File: src/rtl/thumb_pkg.sv
// Shared types and constants for the Thumb instruction fetch path.
package thumb_pkg;

    localparam int HALF_W = 16;
    localparam int WORD_W = 32;

    typedef enum logic [1:0] {
        FETCH_IDLE,
        FETCH_WAIT,
        FETCH_DISCARD
    } fetch_state_e;

    // One buffered Thumb halfword together with its byte address.
    typedef struct packed {
        logic [WORD_W-1:0] pc;
        logic [HALF_W-1:0] inst;
    } hw_entry_t;

endpackage

File: src/rtl/hw_fifo.sv
// Halfword FIFO: up to two pushes (low then high half) and one pop per cycle.
module hw_fifo
    import thumb_pkg::*;
#(
    parameter int DEPTH = 4
) (
    input  logic                    clk,
    input  logic                    rst,
    input  logic                    clear_i,
    input  logic                    push_lo_i,
    input  hw_entry_t               lo_i,
    input  logic                    push_hi_i,
    input  hw_entry_t               hi_i,
    input  logic                    pop_i,
    output hw_entry_t               head_o,
    output logic                    empty_o,
    output logic [$clog2(DEPTH):0]  count_o
);

    localparam int AW = $clog2(DEPTH);
    localparam int CW = AW + 1;

    hw_entry_t     mem_q [DEPTH];
    logic [AW-1:0] wr_ptr_q, wr_ptr_d;
    logic [AW-1:0] rd_ptr_q, rd_ptr_d;
    logic [AW-1:0] hi_ptr;
    logic [CW-1:0] count_q, count_d;

    // Next pointers and occupancy; the high half lands after the low half when both push.
    always_comb begin
        // NOTE: combinational logic uses blocking '='; only clocked state uses '<='.
        hi_ptr   = wr_ptr_q + AW'(push_lo_i);
        wr_ptr_d = hi_ptr + AW'(push_hi_i);
        rd_ptr_d = rd_ptr_q + AW'(pop_i);
        count_d  = count_q + CW'(push_lo_i) + CW'(push_hi_i) - CW'(pop_i);
    end

    // Entry storage.
    // NOTE: the data array is not reset; occupancy is tracked by the pointers, so stale entries are never visible.
    always_ff @(posedge clk) begin
        if (push_lo_i) mem_q[wr_ptr_q] <= lo_i;
        if (push_hi_i) mem_q[hi_ptr]   <= hi_i;
    end

    // Pointer and count registers; a clear empties the FIFO regardless of push/pop.
    always_ff @(posedge clk) begin
        if (rst || clear_i) begin
            wr_ptr_q <= '0;
            rd_ptr_q <= '0;
            count_q  <= '0;
        end else begin
            wr_ptr_q <= wr_ptr_d;
            rd_ptr_q <= rd_ptr_d;
            count_q  <= count_d;
        end
    end

    assign head_o  = mem_q[rd_ptr_q];
    assign empty_o = (count_q == '0);
    assign count_o = count_q;

endmodule

File: src/rtl/thumb_fetch.sv
// Thumb fetch unit: word reads from instruction memory, split into halfwords,
// buffered and handed to the decoder over valid/ready, with flush redirect.
module thumb_fetch
    import thumb_pkg::*;
#(
    parameter logic [31:0] RESET_PC = 32'h0000_0000,
    parameter int          DEPTH    = 4
) (
    input  logic        clk,
    input  logic        rst,
    output logic        mem_req,
    output logic [31:0] mem_addr,
    input  logic        mem_ack,
    input  logic [31:0] mem_rdata,
    output logic        inst_valid,
    output logic [15:0] inst,
    output logic [31:0] inst_pc,
    input  logic        inst_ready,
    input  logic        flush,
    input  logic [31:0] flush_pc
);

    localparam int          CW          = $clog2(DEPTH) + 1;
    // A request may issue only when both halves of the returning word already fit.
    localparam logic [CW-1:0] ISSUE_MAX = CW'(DEPTH - 2);
    localparam logic [31:0] RESET_WORD  = {RESET_PC[31:2], 2'b00};

    fetch_state_e  state_q, state_d;
    logic [31:0]   fetch_pc_q, fetch_pc_d;
    logic [31:0]   req_addr_q, req_addr_d;
    logic          skip_lo_q, skip_lo_d;

    logic          push_lo, push_hi, pop;
    hw_entry_t     lo_entry, hi_entry, head;
    logic          fifo_empty;
    logic [CW-1:0] fifo_count;

    // Next-state, memory request and FIFO push control.
    always_comb begin
        // NOTE: every output of this block gets a default first so no latch is inferred.
        state_d    = state_q;
        fetch_pc_d = fetch_pc_q;
        req_addr_d = req_addr_q;
        skip_lo_d  = skip_lo_q;
        mem_req    = 1'b0;
        mem_addr   = fetch_pc_q;
        push_lo    = 1'b0;
        push_hi    = 1'b0;

        case (state_q)
            FETCH_IDLE: begin
                if (!flush && (fifo_count <= ISSUE_MAX)) begin
                    mem_req    = 1'b1;
                    req_addr_d = fetch_pc_q;
                    state_d    = FETCH_WAIT;
                end
            end
            FETCH_WAIT: begin
                mem_req  = 1'b1;
                mem_addr = req_addr_q;
                if (flush) begin
                    // An unacked request cannot be withdrawn; its data must be swallowed.
                    state_d = mem_ack ? FETCH_IDLE : FETCH_DISCARD;
                end else if (mem_ack) begin
                    push_lo    = !skip_lo_q;
                    push_hi    = 1'b1;
                    fetch_pc_d = fetch_pc_q + 32'd4;
                    skip_lo_d  = 1'b0;
                    state_d    = FETCH_IDLE;
                end
            end
            FETCH_DISCARD: begin
                mem_req  = 1'b1;
                mem_addr = req_addr_q;
                if (mem_ack) state_d = FETCH_IDLE;
            end
            default: state_d = FETCH_IDLE;
        endcase

        if (flush) begin
            fetch_pc_d = flush_pc & 32'hFFFF_FFFC;
            skip_lo_d  = flush_pc[1];
        end

        // The memory is reset together with this unit, so no request is shown during reset.
        if (rst) mem_req = 1'b0;
    end

    // State, PC and request-address registers.
    always_ff @(posedge clk) begin
        if (rst) begin
            state_q    <= FETCH_IDLE;
            fetch_pc_q <= RESET_WORD;
            req_addr_q <= RESET_WORD;
            skip_lo_q  <= RESET_PC[1];
        end else begin
            state_q    <= state_d;
            fetch_pc_q <= fetch_pc_d;
            req_addr_q <= req_addr_d;
            skip_lo_q  <= skip_lo_d;
        end
    end

    assign lo_entry = '{pc: req_addr_q,          inst: mem_rdata[15:0]};
    assign hi_entry = '{pc: req_addr_q + 32'd2,  inst: mem_rdata[31:16]};
    assign pop      = inst_valid && inst_ready && !flush;

    hw_fifo #(
        .DEPTH(DEPTH)
    ) u_fifo (
        .clk       (clk),
        .rst       (rst),
        .clear_i   (flush),
        .push_lo_i (push_lo),
        .lo_i      (lo_entry),
        .push_hi_i (push_hi),
        .hi_i      (hi_entry),
        .pop_i     (pop),
        .head_o    (head),
        .empty_o   (fifo_empty),
        .count_o   (fifo_count)
    );

    // Empty FIFO presents the reset values so the decoder never sees stale storage.
    assign inst_valid = !fifo_empty;
    assign inst       = fifo_empty ? 16'h0000 : head.inst;
    assign inst_pc    = fifo_empty ? RESET_PC : head.pc;

endmodule

File: config.mk
export PLATFORM = asap7
export DESIGN_NAME = thumb_fetch
export DESIGN_NICKNAME = d
export VERILOG_FILES = /design/src/rtl/thumb_pkg.sv /design/src/rtl/hw_fifo.sv /design/src/rtl/thumb_fetch.sv
export SDC_FILE = /design/constraint.sdc
export NUM_CORES = 1
export LEC_CHECK = 0
export BUFFER_PORTS_ARGS = -buffer_cell BUFx2_ASAP7_75t_R
export CELL_PAD_IN_SITES_DETAIL_PLACEMENT = 2
export CELL_PAD_IN_SITES_GLOBAL_PLACEMENT = 2
export CORE_MARGIN = 0.75
export CORE_UTILIZATION = 25
export CORNER = BC
export CTS_CLUSTER_DIAMETER = 8
export DETAILED_ROUTE_END_ITERATION = 8
export PLACE_DENSITY = 0.65
export SYNTH_ARGS = -nofsm -noshare
export SYNTH_HDL_FRONTEND = slang
export SYNTH_SLANG_ARGS = --single-unit
File: constraint.sdc
# times in ps, capacitances in fF
create_clock -name clk -period 770 [get_ports clk]
set_input_delay 77 -clock clk [delete_from_list [all_inputs] [get_ports clk]]
set_output_delay 77 -clock clk [all_outputs]
set_load 5 [all_outputs]
==> impl_metrics.toml, run 1 <==
[logic_synthesis]
synth-main-ff-cell = "DFFHQNx1"
yosys_register_bits = 258
synth-adder-area-share = 0.00316
synth-compound-area-share = 0.293
yosysUniqueCellTypes = 35
synth_comb_area_leader = "compound AO/OA/AOI/OAI gates"
ys_seq_area_frac = 0.389
yosysTopAreaCell = "DFFHQNx1"
syn_inst = 1544
yosysMostFrequentCell = "DFFHQNx1"
synthesis.area_um2 = 194
async_reset_ff_frac = 0
synth_area_per_cell_um2 = 0.125
synth_xor_area_frac = 0.0168
synth_top_area_frac = 0.389
yosysWarnings = 1
yosys-top-cells-count = "DFFHQNx1 (258), NAND2x1 (219), OA21x2 (158)"
yosys.area_share.simple = 0.202
synth.area.top_cells = "DFFHQNx1 (39%), NAND2x1 (9.9%), OA21x2 (8.3%)"

[setup_path]
cp_slowest_stage_delay_ps = 129
rrSetupSlack_ps = 286
critPathBufInv = 2
path_max_fanout = 35
slowest_stage = "DFFHQNx1"
critical-path-top-delay-family = "buffers and inverters"
worst_ep_required_time_ps = 839
worstSetupEndpointType = "flop"
r2r_end = "u_fifo.mem_q[0][46]$_DFFE_PP_"
rr_worst_depth = 5
reg2reg_from = "u_fifo.wr_ptr_q[1]$_SDFF_PP0_"
path_cells = "INVx1 > OR4x2 > NAND2x1 > BUFx3 > AOI21x1"
path_class = "reg2reg"
worstPathArrival_ps = 553
cp-start-kind = "flop"

[clocking]
clk_pin_slew_worst_paths_ps = 13
postCtsSetupRepairBufs = 0
clock_latency_ps = 76
cts.path.max_buffers = 3
cts-htree-levels = 1
numCtsBuffers = 26
cts_sinks = 258
cts_root_buffer = "BUFx8"
cts_hold_buf = 0
cts_tree = "done"
cts_resized = 0

[final_layout]
drive_gt1_frac = 0.348
fin_area_um2 = 214
fillers = 3996
n_antenna_cell = 0
multi_input_area_um2 = 99.8
final_cells = 1858
nNetsFinal = 1654
areaGrowthSynthToFinish_pct = 10.8
utilization = 0.280
ff_latch_area_um2 = 75.3

[detailed_routing]
drtIter0Drc = 198
vias = 13945
wl_um = 5340
drt_pass1_iterations = 4
via_per_inst = 7.51
remaining_drc_errors = 0
postRouteAntennaNets = 0
routedWlPerCell_um = 2.88

[power_and_ir_drop]
pwr_density_cell_mw_per_mm2 = 7460
peakVddDrop_v = 0.00264
p_leak_nw = 144

[placed_design]
placed_cells = 1810
dp_hpwl_um = 3480
io_buffers = 146
dpl_cell_area_um2 = 201
place.gp.congestion = 0.528

[global_route]
grt_overflow_total = 0
first_global_vias = 13663
grtUsageTotal = 0.0733
grt_pass1_wl_um = 7880
grt_max_degree = 101

[floorplan]
die_x_um = 29.3
start_util = 0.253
die-height_um = 29.3
dieArea_um2 = 860
rows = 102
pin_count = 151
core_um2 = 766

[min_path]
min_to = "fetch_pc_q[27]$_SDFFE_PP0P_"
whs_path_depth = 2
hp-class = "in2reg"
min_from = "flush_pc[27]"

[timing]
relSlewSlack = 0.230
fin_tns_setup_ps = 0
rsz0062_at_grt = "no"
worst_pin_slew_ps = 246
finalCritPeriodShare = 0.629
setup_viol = 0
finalCriticalPeriod_ps = 484
fmax_mhz = 2060
finalHoldViolCount = 0
slew_violations = 0
skew_ps = 10.2

[run_status]
status = "completed"

[flow_run]
maxCapViolCount = 0
## flip-flops by register name (all words and copies together) (netlist names)
signal / flops
state_q: 2
skip_lo_q: 1
req_addr_q: 30
u_fifo.count_o: 3
u_fifo.wr_ptr_q: 2
u_fifo.rd_ptr_q: 2
fetch_pc_q: 30
u_fifo.mem_q: 188
## worst max-delay path by stage
stage	startpoint	end	slack, ps	cells past startpoint
4_1_cts	u_fifo.wr_ptr_q[1]$_SDFF_PP0_	u_fifo.mem_q[0][40]$_DFFE_PP_	289	5
2_1_floorplan	flush	u_fifo.mem_q[1][4]$_DFFE_PP_	480	11
5_1_grt	u_fifo.wr_ptr_q[1]$_SDFF_PP0_	u_fifo.mem_q[0][46]$_DFFE_PP_	269	5
3_5_place_dp	flush	u_fifo.mem_q[1][47]$_DFFE_PP_	245	10
3_3_place_gp	flush	u_fifo.mem_q[1][47]$_DFFE_PP_	247	10
6_report	u_fifo.wr_ptr_q[1]$_SDFF_PP0_	u_fifo.mem_q[0][46]$_DFFE_PP_	286	5
## routing by layer
metal	wire (um)	part of all wire	global-route usage
M2	2310	0.43	0.171
M3	2580	0.48	0.152
M4	359	0.067	0.0215
M5	101	0.019	0.0113
M6	0	0	0
M7	0	0	0
## per-stage QoR
step                setup slack (ps)  power, W  hold WS, ps
floorplan                        480  0.000962         34.5
global placement                 247   0.00100         35.2
detailed placement               245   0.00101         35.7
CTS                              289   0.00161         6.08
global route                     269   0.00165         6.84
finish                           286   0.00160         11.4
## power by group
part / internal, W / switching (W) / total [W]
combinational: 0.000158 / 0.000134 / 0.000292
clock: 0.000340 / 0.000267 / 0.000608
sequential: 0.000632 / 0.0000684 / 0.000700
## cell usage in the layout, fill, tap and decap left out, types with 32 or more instances in the layout
cell,instances
AND2x2,32
AND3x1,99
AO21x1,80
AO22x1,43
AOI21x1,93
BUFx2,147
DFFHQNx1,257
INVx1,151
NAND2x1,218
OA211x2,125
OA21x2,158
## layout make-up
type                            count  area share
Clock inverter                     19      0.0209
Tap cell                          256      0.0348
Inverter                          153      0.0316
Timing Repair Buffer              160      0.0556
Sequential cell                   258       0.351
Clock buffer                       29      0.0398
Multi-Input combinational cell    980       0.466
Tie cell                            3    0.000612
## cell families after synthesis
family / count (synthesis)
AO/OA/AOI/OAI: 520
XOR/XNOR: 20
adder cells (fa/ha/maj): 3
buffers and inverters: 305
flip-flops: 258
other: 1
AND/OR/NAND/NOR: 437
Power figures use the tool's default switching activity.
==> inputs of run 2 (changes only) <==
==> constraint.sdc (replaced) <==
# times in ps, capacitances in fF
create_clock -name clk -period 455 [get_ports clk]
set_input_delay 45.5 -clock clk [delete_from_list [all_inputs] [get_ports clk]]
set_output_delay 45.5 -clock clk [all_outputs]
set_load 5 [all_outputs]
==> run 2 against run 1 <==
- worst setup slack got worse by 210 ps
- sequential share of layout area decreased by 1.2 points
- clock power increased by 79%
- non-clock buffer count increased by 96
- via count increased by 2.3%
- cell count increased by 5.1%
- count of clock-buffer cells in the layout increased by 4
- final area increased by 3.6%
- register-to-register slack got worse by 190 ps
- critical endpoint is now mem_addr[23]
==> impl_metrics.toml, run 2 (synthesis results as in run 1) <==
[setup_path]
critPathBufInv = 1
path_cells = "XOR2x2 > NAND2x1 > OA21x2 > BUFx2"
critical-path-top-delay-family = "XOR/XNOR gates"
worst_ep_required_time_ps = 410
cp_slowest_stage_delay_ps = 79
worstPathArrival_ps = 337
path_max_fanout = 59
slowest_stage = "XOR2x2"
cp-start-kind = "flop"
worstSetupEndpointType = "output port"
path_class = "reg2out"

[final_layout]
final_common_cell = "DFFHQNx1"
largest_reg_flops = 188
nNetsFinal = 1751
top_regs = "u_fifo.mem_q (188), fetch_pc_q (30), req_addr_q (30)"
drive_gt1_frac = 0.384
final_cell_mix = "DFFHQNx1 (257), BUFx2 (233), NAND2x1 (218), OA21x2 (158), INVx1 (151)"
utilization = 0.290
n_antenna_cell = 0
areaGrowthSynthToFinish_pct = 14.8
top_register = "u_fifo.mem_q"
fillers = 4076

[detailed_routing]
routedWlPerCell_um = 2.77
via_per_inst = 7.30
wl_um = 5410
drtIter0Drc = 307
remaining_drc_errors = 0
postRouteAntennaNets = 0
drt_pass1_iterations = 4
vias = 14265

[floorplan]
start_util = 0.253
core_um2 = 766
rows = 102
die_x_um = 29.3
pin_count = 151
die-height_um = 29.3
dieArea_um2 = 860

[clocking]
cts_tree = "done"
clock_latency_ps = 75
cts_resized = 0
postCtsSetupRepairBufs = 0
numCtsBuffers = 27
cts_root_buffer = "BUFx8"
clk_pin_slew_worst_paths_ps = 14
cts-htree-levels = 1
cts_hold_buf = 87
cts_sinks = 258
cts.path.max_buffers = 3

[min_path]
hp-class = "in2reg"

[power_and_ir_drop]
intPower_w = 0.00201
p_sw_frac = 0.280
comb_power_share = 0.183
switchingPower_w = 0.000780
peakVddDrop_v = 0.00375
seqPwrFrac = 0.426
pwr_density_cell_mw_per_mm2 = 12500
p_leak_nw = 151
clockPowerShare = 0.391

[timing]
skew_ps = 9.36
finalCriticalPeriod_ps = 383
finalHoldViolCount = 0
finalCritPeriodShare = 0.841
worst_pin_slew_ps = 248
fin_tns_setup_ps = 0
fmax_mhz = 2610
slew_violations = 0
rsz0062_at_grt = "no"
relSlewSlack = 0.226
setup_viol = 0

[run_status]
status = "completed"

[placed_design]
dp_hpwl_um = 3560
io_buffers = 146
place.gp.congestion = 0.528

[flow_run]
maxCapViolCount = 0

[global_route]
first_global_vias = 14084
grtUsageTotal = 0.0747
grt_overflow_total = 0
grt_pass1_wl_um = 8090
grt_max_degree = 60
-- run 2: metal layers --
| layer | vias to the layer above | share of wire | routed length, um | track usage |
|---|---|---|---|---|
| M7 | - | 0 | 0 | 0 |
| M6 | 0 | 0 | 0 | 0 |
| M5 | 0 | 0.022 | 120 | 0.0123 |
| M4 | 108 | 0.047 | 256 | 0.0142 |
| M3 | 492 | 0.48 | 2620 | 0.154 |
| M2 | 8140 | 0.45 | 2420 | 0.181 |
| M1 | 5525 | - | - | - |
-- run 2: path summary, 6_finish.rpt --
check                           slack [ps]                     startpoint  cells past startpoint                             to
worst max register to register          93        state_q[0]$_SDFFE_PP0P_                      7  u_fifo.mem_q[3][13]$_DFFE_PP_
worst max-delay path                    72        state_q[1]$_SDFFE_PP0P_                      4                   mem_addr[23]
worst min-delay path                     6                  mem_rdata[17]                      3   u_fifo.mem_q[0][1]$_DFFE_PP_
worst min register to register          36  u_fifo.mem_q[0][17]$_DFFE_PP_                      1  u_fifo.mem_q[0][17]$_DFFE_PP_
-- run 2: worst reg2reg max path: cells and delay by family, from the launching register on --
kind,cells,stage delay (ps)
buffers and inverters,2,70
AOI/OAI and AO/OA,1,36
and+or+nand+nor,3,153
DFF,1,52
adders and majority gates,1,43
-- run 2: power groups by stage --
| stage | combinational (W) | clock (W) | sequential, W |
|---|---|---|---|
| 2_1_floorplan | 0.000448 | 0 | 0.00118 |
| 3_3_place_gp | 0.000491 | 0 | 0.00121 |
| 3_5_place_dp | 0.000498 | 0 | 0.00121 |
| 4_1_cts | 0.000515 | 0.00111 | 0.00119 |
| 5_1_grt | 0.000540 | 0.00113 | 0.00119 |
| 6_report | 0.000511 | 0.00109 | 0.00119 |
-- run 2: cell type report --
cell class	instances	area, um2	area share
timing repair buffer	256	19.3	0.0871
tie	3	0.131	0.000591
clock inverter	14	3.25	0.0146
tap	256	7.46	0.0336
sequential	258	75.3	0.339
inverter	153	6.78	0.0305
multi-input combinational	980	99.8	0.450
clock buffer	33	10.0	0.0450
-- run 2: per-stage QoR --
step / hold WS (ps) / power, W / worst slack (ps) / area (um2) / cells
final: 5.62 / 0.00279 / 72.5 / 222 / 1953
after global routing: 1.28 / 0.00287 / 61.1 / 222 / 1953
after CTS: 0.377 / 0.00281 / 85.1 / 222 / 1953
after detailed placement: 36.3 / 0.00171 / 89.3 / 202 / 1819
after global placement: 35.1 / 0.00170 / 88.4 / 202 / 1819
after floorplan: 34.5 / 0.00163 / 193 / 194 / 1546
==> inputs of run 3 (changes only) <==
--- a/config.mk
+++ b/config.mk
@@ -13,7 +13,7 @@
 export CORNER = BC
 export CTS_CLUSTER_DIAMETER = 8
 export DETAILED_ROUTE_END_ITERATION = 8
-export PLACE_DENSITY = 0.65
+export PLACE_DENSITY = 0.67
 export SYNTH_ARGS = -nofsm -noshare
 export SYNTH_HDL_FRONTEND = slang
 export SYNTH_SLANG_ARGS = --single-unit
==> constraint.sdc (replaced) <==
# times in ps, capacitances in fF
create_clock -name clk -period 330 [get_ports clk]
set_input_delay 33 -clock clk [delete_from_list [all_inputs] [get_ports clk]]
set_output_delay 33 -clock clk [all_outputs]
set_load 5 [all_outputs]
==> run 3 against run 2 <==
- combinational power is 47% higher
- critical path depth is 1 higher
- utilization is 1.5 points higher
- clock power is 50% higher
- first-iteration DRC count is 0.98% lower
- count of clock-buffer cells in the layout is 1 higher
- sequential power is 38% higher
- sequential share of layout area is 1.7 points lower
- critical endpoint is now inst[11]
==> impl_metrics.toml, run 3 (synthesis results as in run 1) <==
[run_status]
status = "completed"

[timing]
worst_pin_slew_ps = 151
finalCriticalPeriod_ps = 328
fmax_mhz = 3050
finalCritPeriodShare = 0.993
setup_viol = 0
holdWs_ps = 5.39
skew_ps = 7.82
slew_violations = 0
finalHoldViolCount = 0
rsz0062_at_grt = "yes"
relSlewSlack = 0.528

[power_and_ir_drop]
p_sw_frac = 0.285
finalPower_w = 0.00403
clockPowerShare = 0.407
p_leak_nw = 161
pwr_density_cell_mw_per_mm2 = 17200
switchingPower_w = 0.00115
peakVddDrop_v = 0.00525
comb_power_share = 0.186
seqPwrFrac = 0.407
intPower_w = 0.00288

[detailed_routing]
drt_pass1_iterations = 4
m2Wirelength_um = 2450
vias = 14961
routedWlPerCell_um = 2.71
drtIter0Drc = 304
wl_m3_um = 2750
wl_um = 5630
via_per_inst = 7.20
postRouteAntennaNets = 0
remaining_drc_errors = 0
dr_wl_m4_um = 315

[final_layout]
final_common_cell = "BUFx2"
drive_gt1_frac = 0.430
top_register = "u_fifo.mem_q"
areaGrowthSynthToFinish_pct = 20.7
nNetsFinal = 1873
largest_reg_flops = 188
final_cell_mix = "BUFx2 (334), DFFHQNx1 (257), NAND2x1 (212), OA21x2 (158), INVx1 (151)"
n_antenna_cell = 0
top_regs = "u_fifo.mem_q (188), fetch_pc_q (30), req_addr_q (30)"

[floorplan]
rows = 102
start_util = 0.253
die_x_um = 29.3
dieArea_um2 = 860
die-height_um = 29.3
pin_count = 151
core_um2 = 766

[clocking]
cts.path.max_buffers = 3
clk_pin_slew_worst_paths_ps = 12
clock_latency_ps = 75
cts-htree-levels = 1
cts_sinks = 258
numCtsBuffers = 28
cts_tree = "done"
cts_root_buffer = "BUFx8"

[setup_path]
cp_slowest_stage_delay_ps = 55
critPathBufInv = 2
worstPathArrival_ps = 295
slowest_stage = "DFFHQNx3"
worst_ep_required_time_ps = 297
path_max_fanout = 80
worstSetupEndpointType = "output port"
path_class = "reg2out"
cp-start-kind = "flop"
path_cells = "BUFx24 > NAND2x1 > OA211x2 > OA21x2 > BUFx2"
critical-path-top-delay-family = "flip-flops"

[placed_design]
io_buffers = 146
place.gp.congestion = 0.535
dp_hpwl_um = 3700

[global_route]
first_global_vias = 14893
grt_pass1_wl_um = 8480
grt_max_degree = 81
grtUsageTotal = 0.0777
grt_overflow_total = 0

[min_path]
hp-class = "in2reg"

[flow_run]
maxCapViolCount = 0
[run 3: per-stage QoR]
step	utilization	setup slack, ps	std cells	TNS, ps	area [um2]
finish	0.305	2.23	2079	0	234
global route	0.305	-7.42	2079	-52.6	234
floorplan	-	68.4	1546	0	194
CTS	0.304	8.84	2077	0	233
global placement	0.267	23.0	1837	0	204
detailed placement	0.267	20.6	1837	0	204
[run 3: power groups by stage]
stage | Combinational [W] | Sequential (W) | Clock (W)
2_1_floorplan | 0.000618 | 0.00163 | 0
3_3_place_gp | 0.000679 | 0.00167 | 0
3_5_place_dp | 0.000689 | 0.00167 | 0
4_1_cts | 0.000748 | 0.00164 | 0.00166
5_1_grt | 0.000790 | 0.00165 | 0.00170
6_report | 0.000749 | 0.00164 | 0.00164
[run 3: path summary, 6_finish.rpt]
check / from / to / slack [ps] / depth (start not counted)
max: u_fifo.rd_ptr_q[1]$_SDFF_PP0_ / inst[11] / 2 / 5
min reg2reg: u_fifo.mem_q[0][17]$_DFFE_PP_ / u_fifo.mem_q[0][17]$_DFFE_PP_ / 36 / 1
max reg2reg: state_q[0]$_SDFFE_PP0P_ / u_fifo.mem_q[1][1]$_DFFE_PP_ / 14 / 8
min: mem_rdata[5] / u_fifo.mem_q[1][5]$_DFFE_PP_ / 5 / 4
[run 3: timing repair]
item                                   4_1_cts  5_1_grt
resized for setup                            0        6
setup endpoints to repair                    0       12
endpoints found under the hold margin       99        0
hold buffers                               188        0
setup buffers                                0        2
[run 3: layer usage]
| metal | up-vias | track usage | part of all wire |
|---|---|---|---|
| M1 | 5774 | - | - |
| M2 | 8561 | 0.184 | 0.43 |
| M3 | 511 | 0.162 | 0.49 |
| M4 | 115 | 0.0169 | 0.056 |
| M5 | 0 | 0.0124 | 0.022 |
| M6 | 0 | 0 | 0 |
| M7 | - | 0 | 0 |
[run 3: final cells by class]
cell class / count / area, um2
multi-input combinational: 980 / 100
tie: 3 / 0.131
inverter: 153 / 6.78
fill: 4156 / 532
tap: 256 / 7.46
sequential: 258 / 75.3
timing repair buffer: 377 / 28.8
clock inverter: 18 / 4.37
clock buffer: 34 / 10.6
[run 3: worst min-delay path: stages]
cell and delay, ps:
BUFx2 11, BUFx2 13, AO21x1 17, OA21x2 17
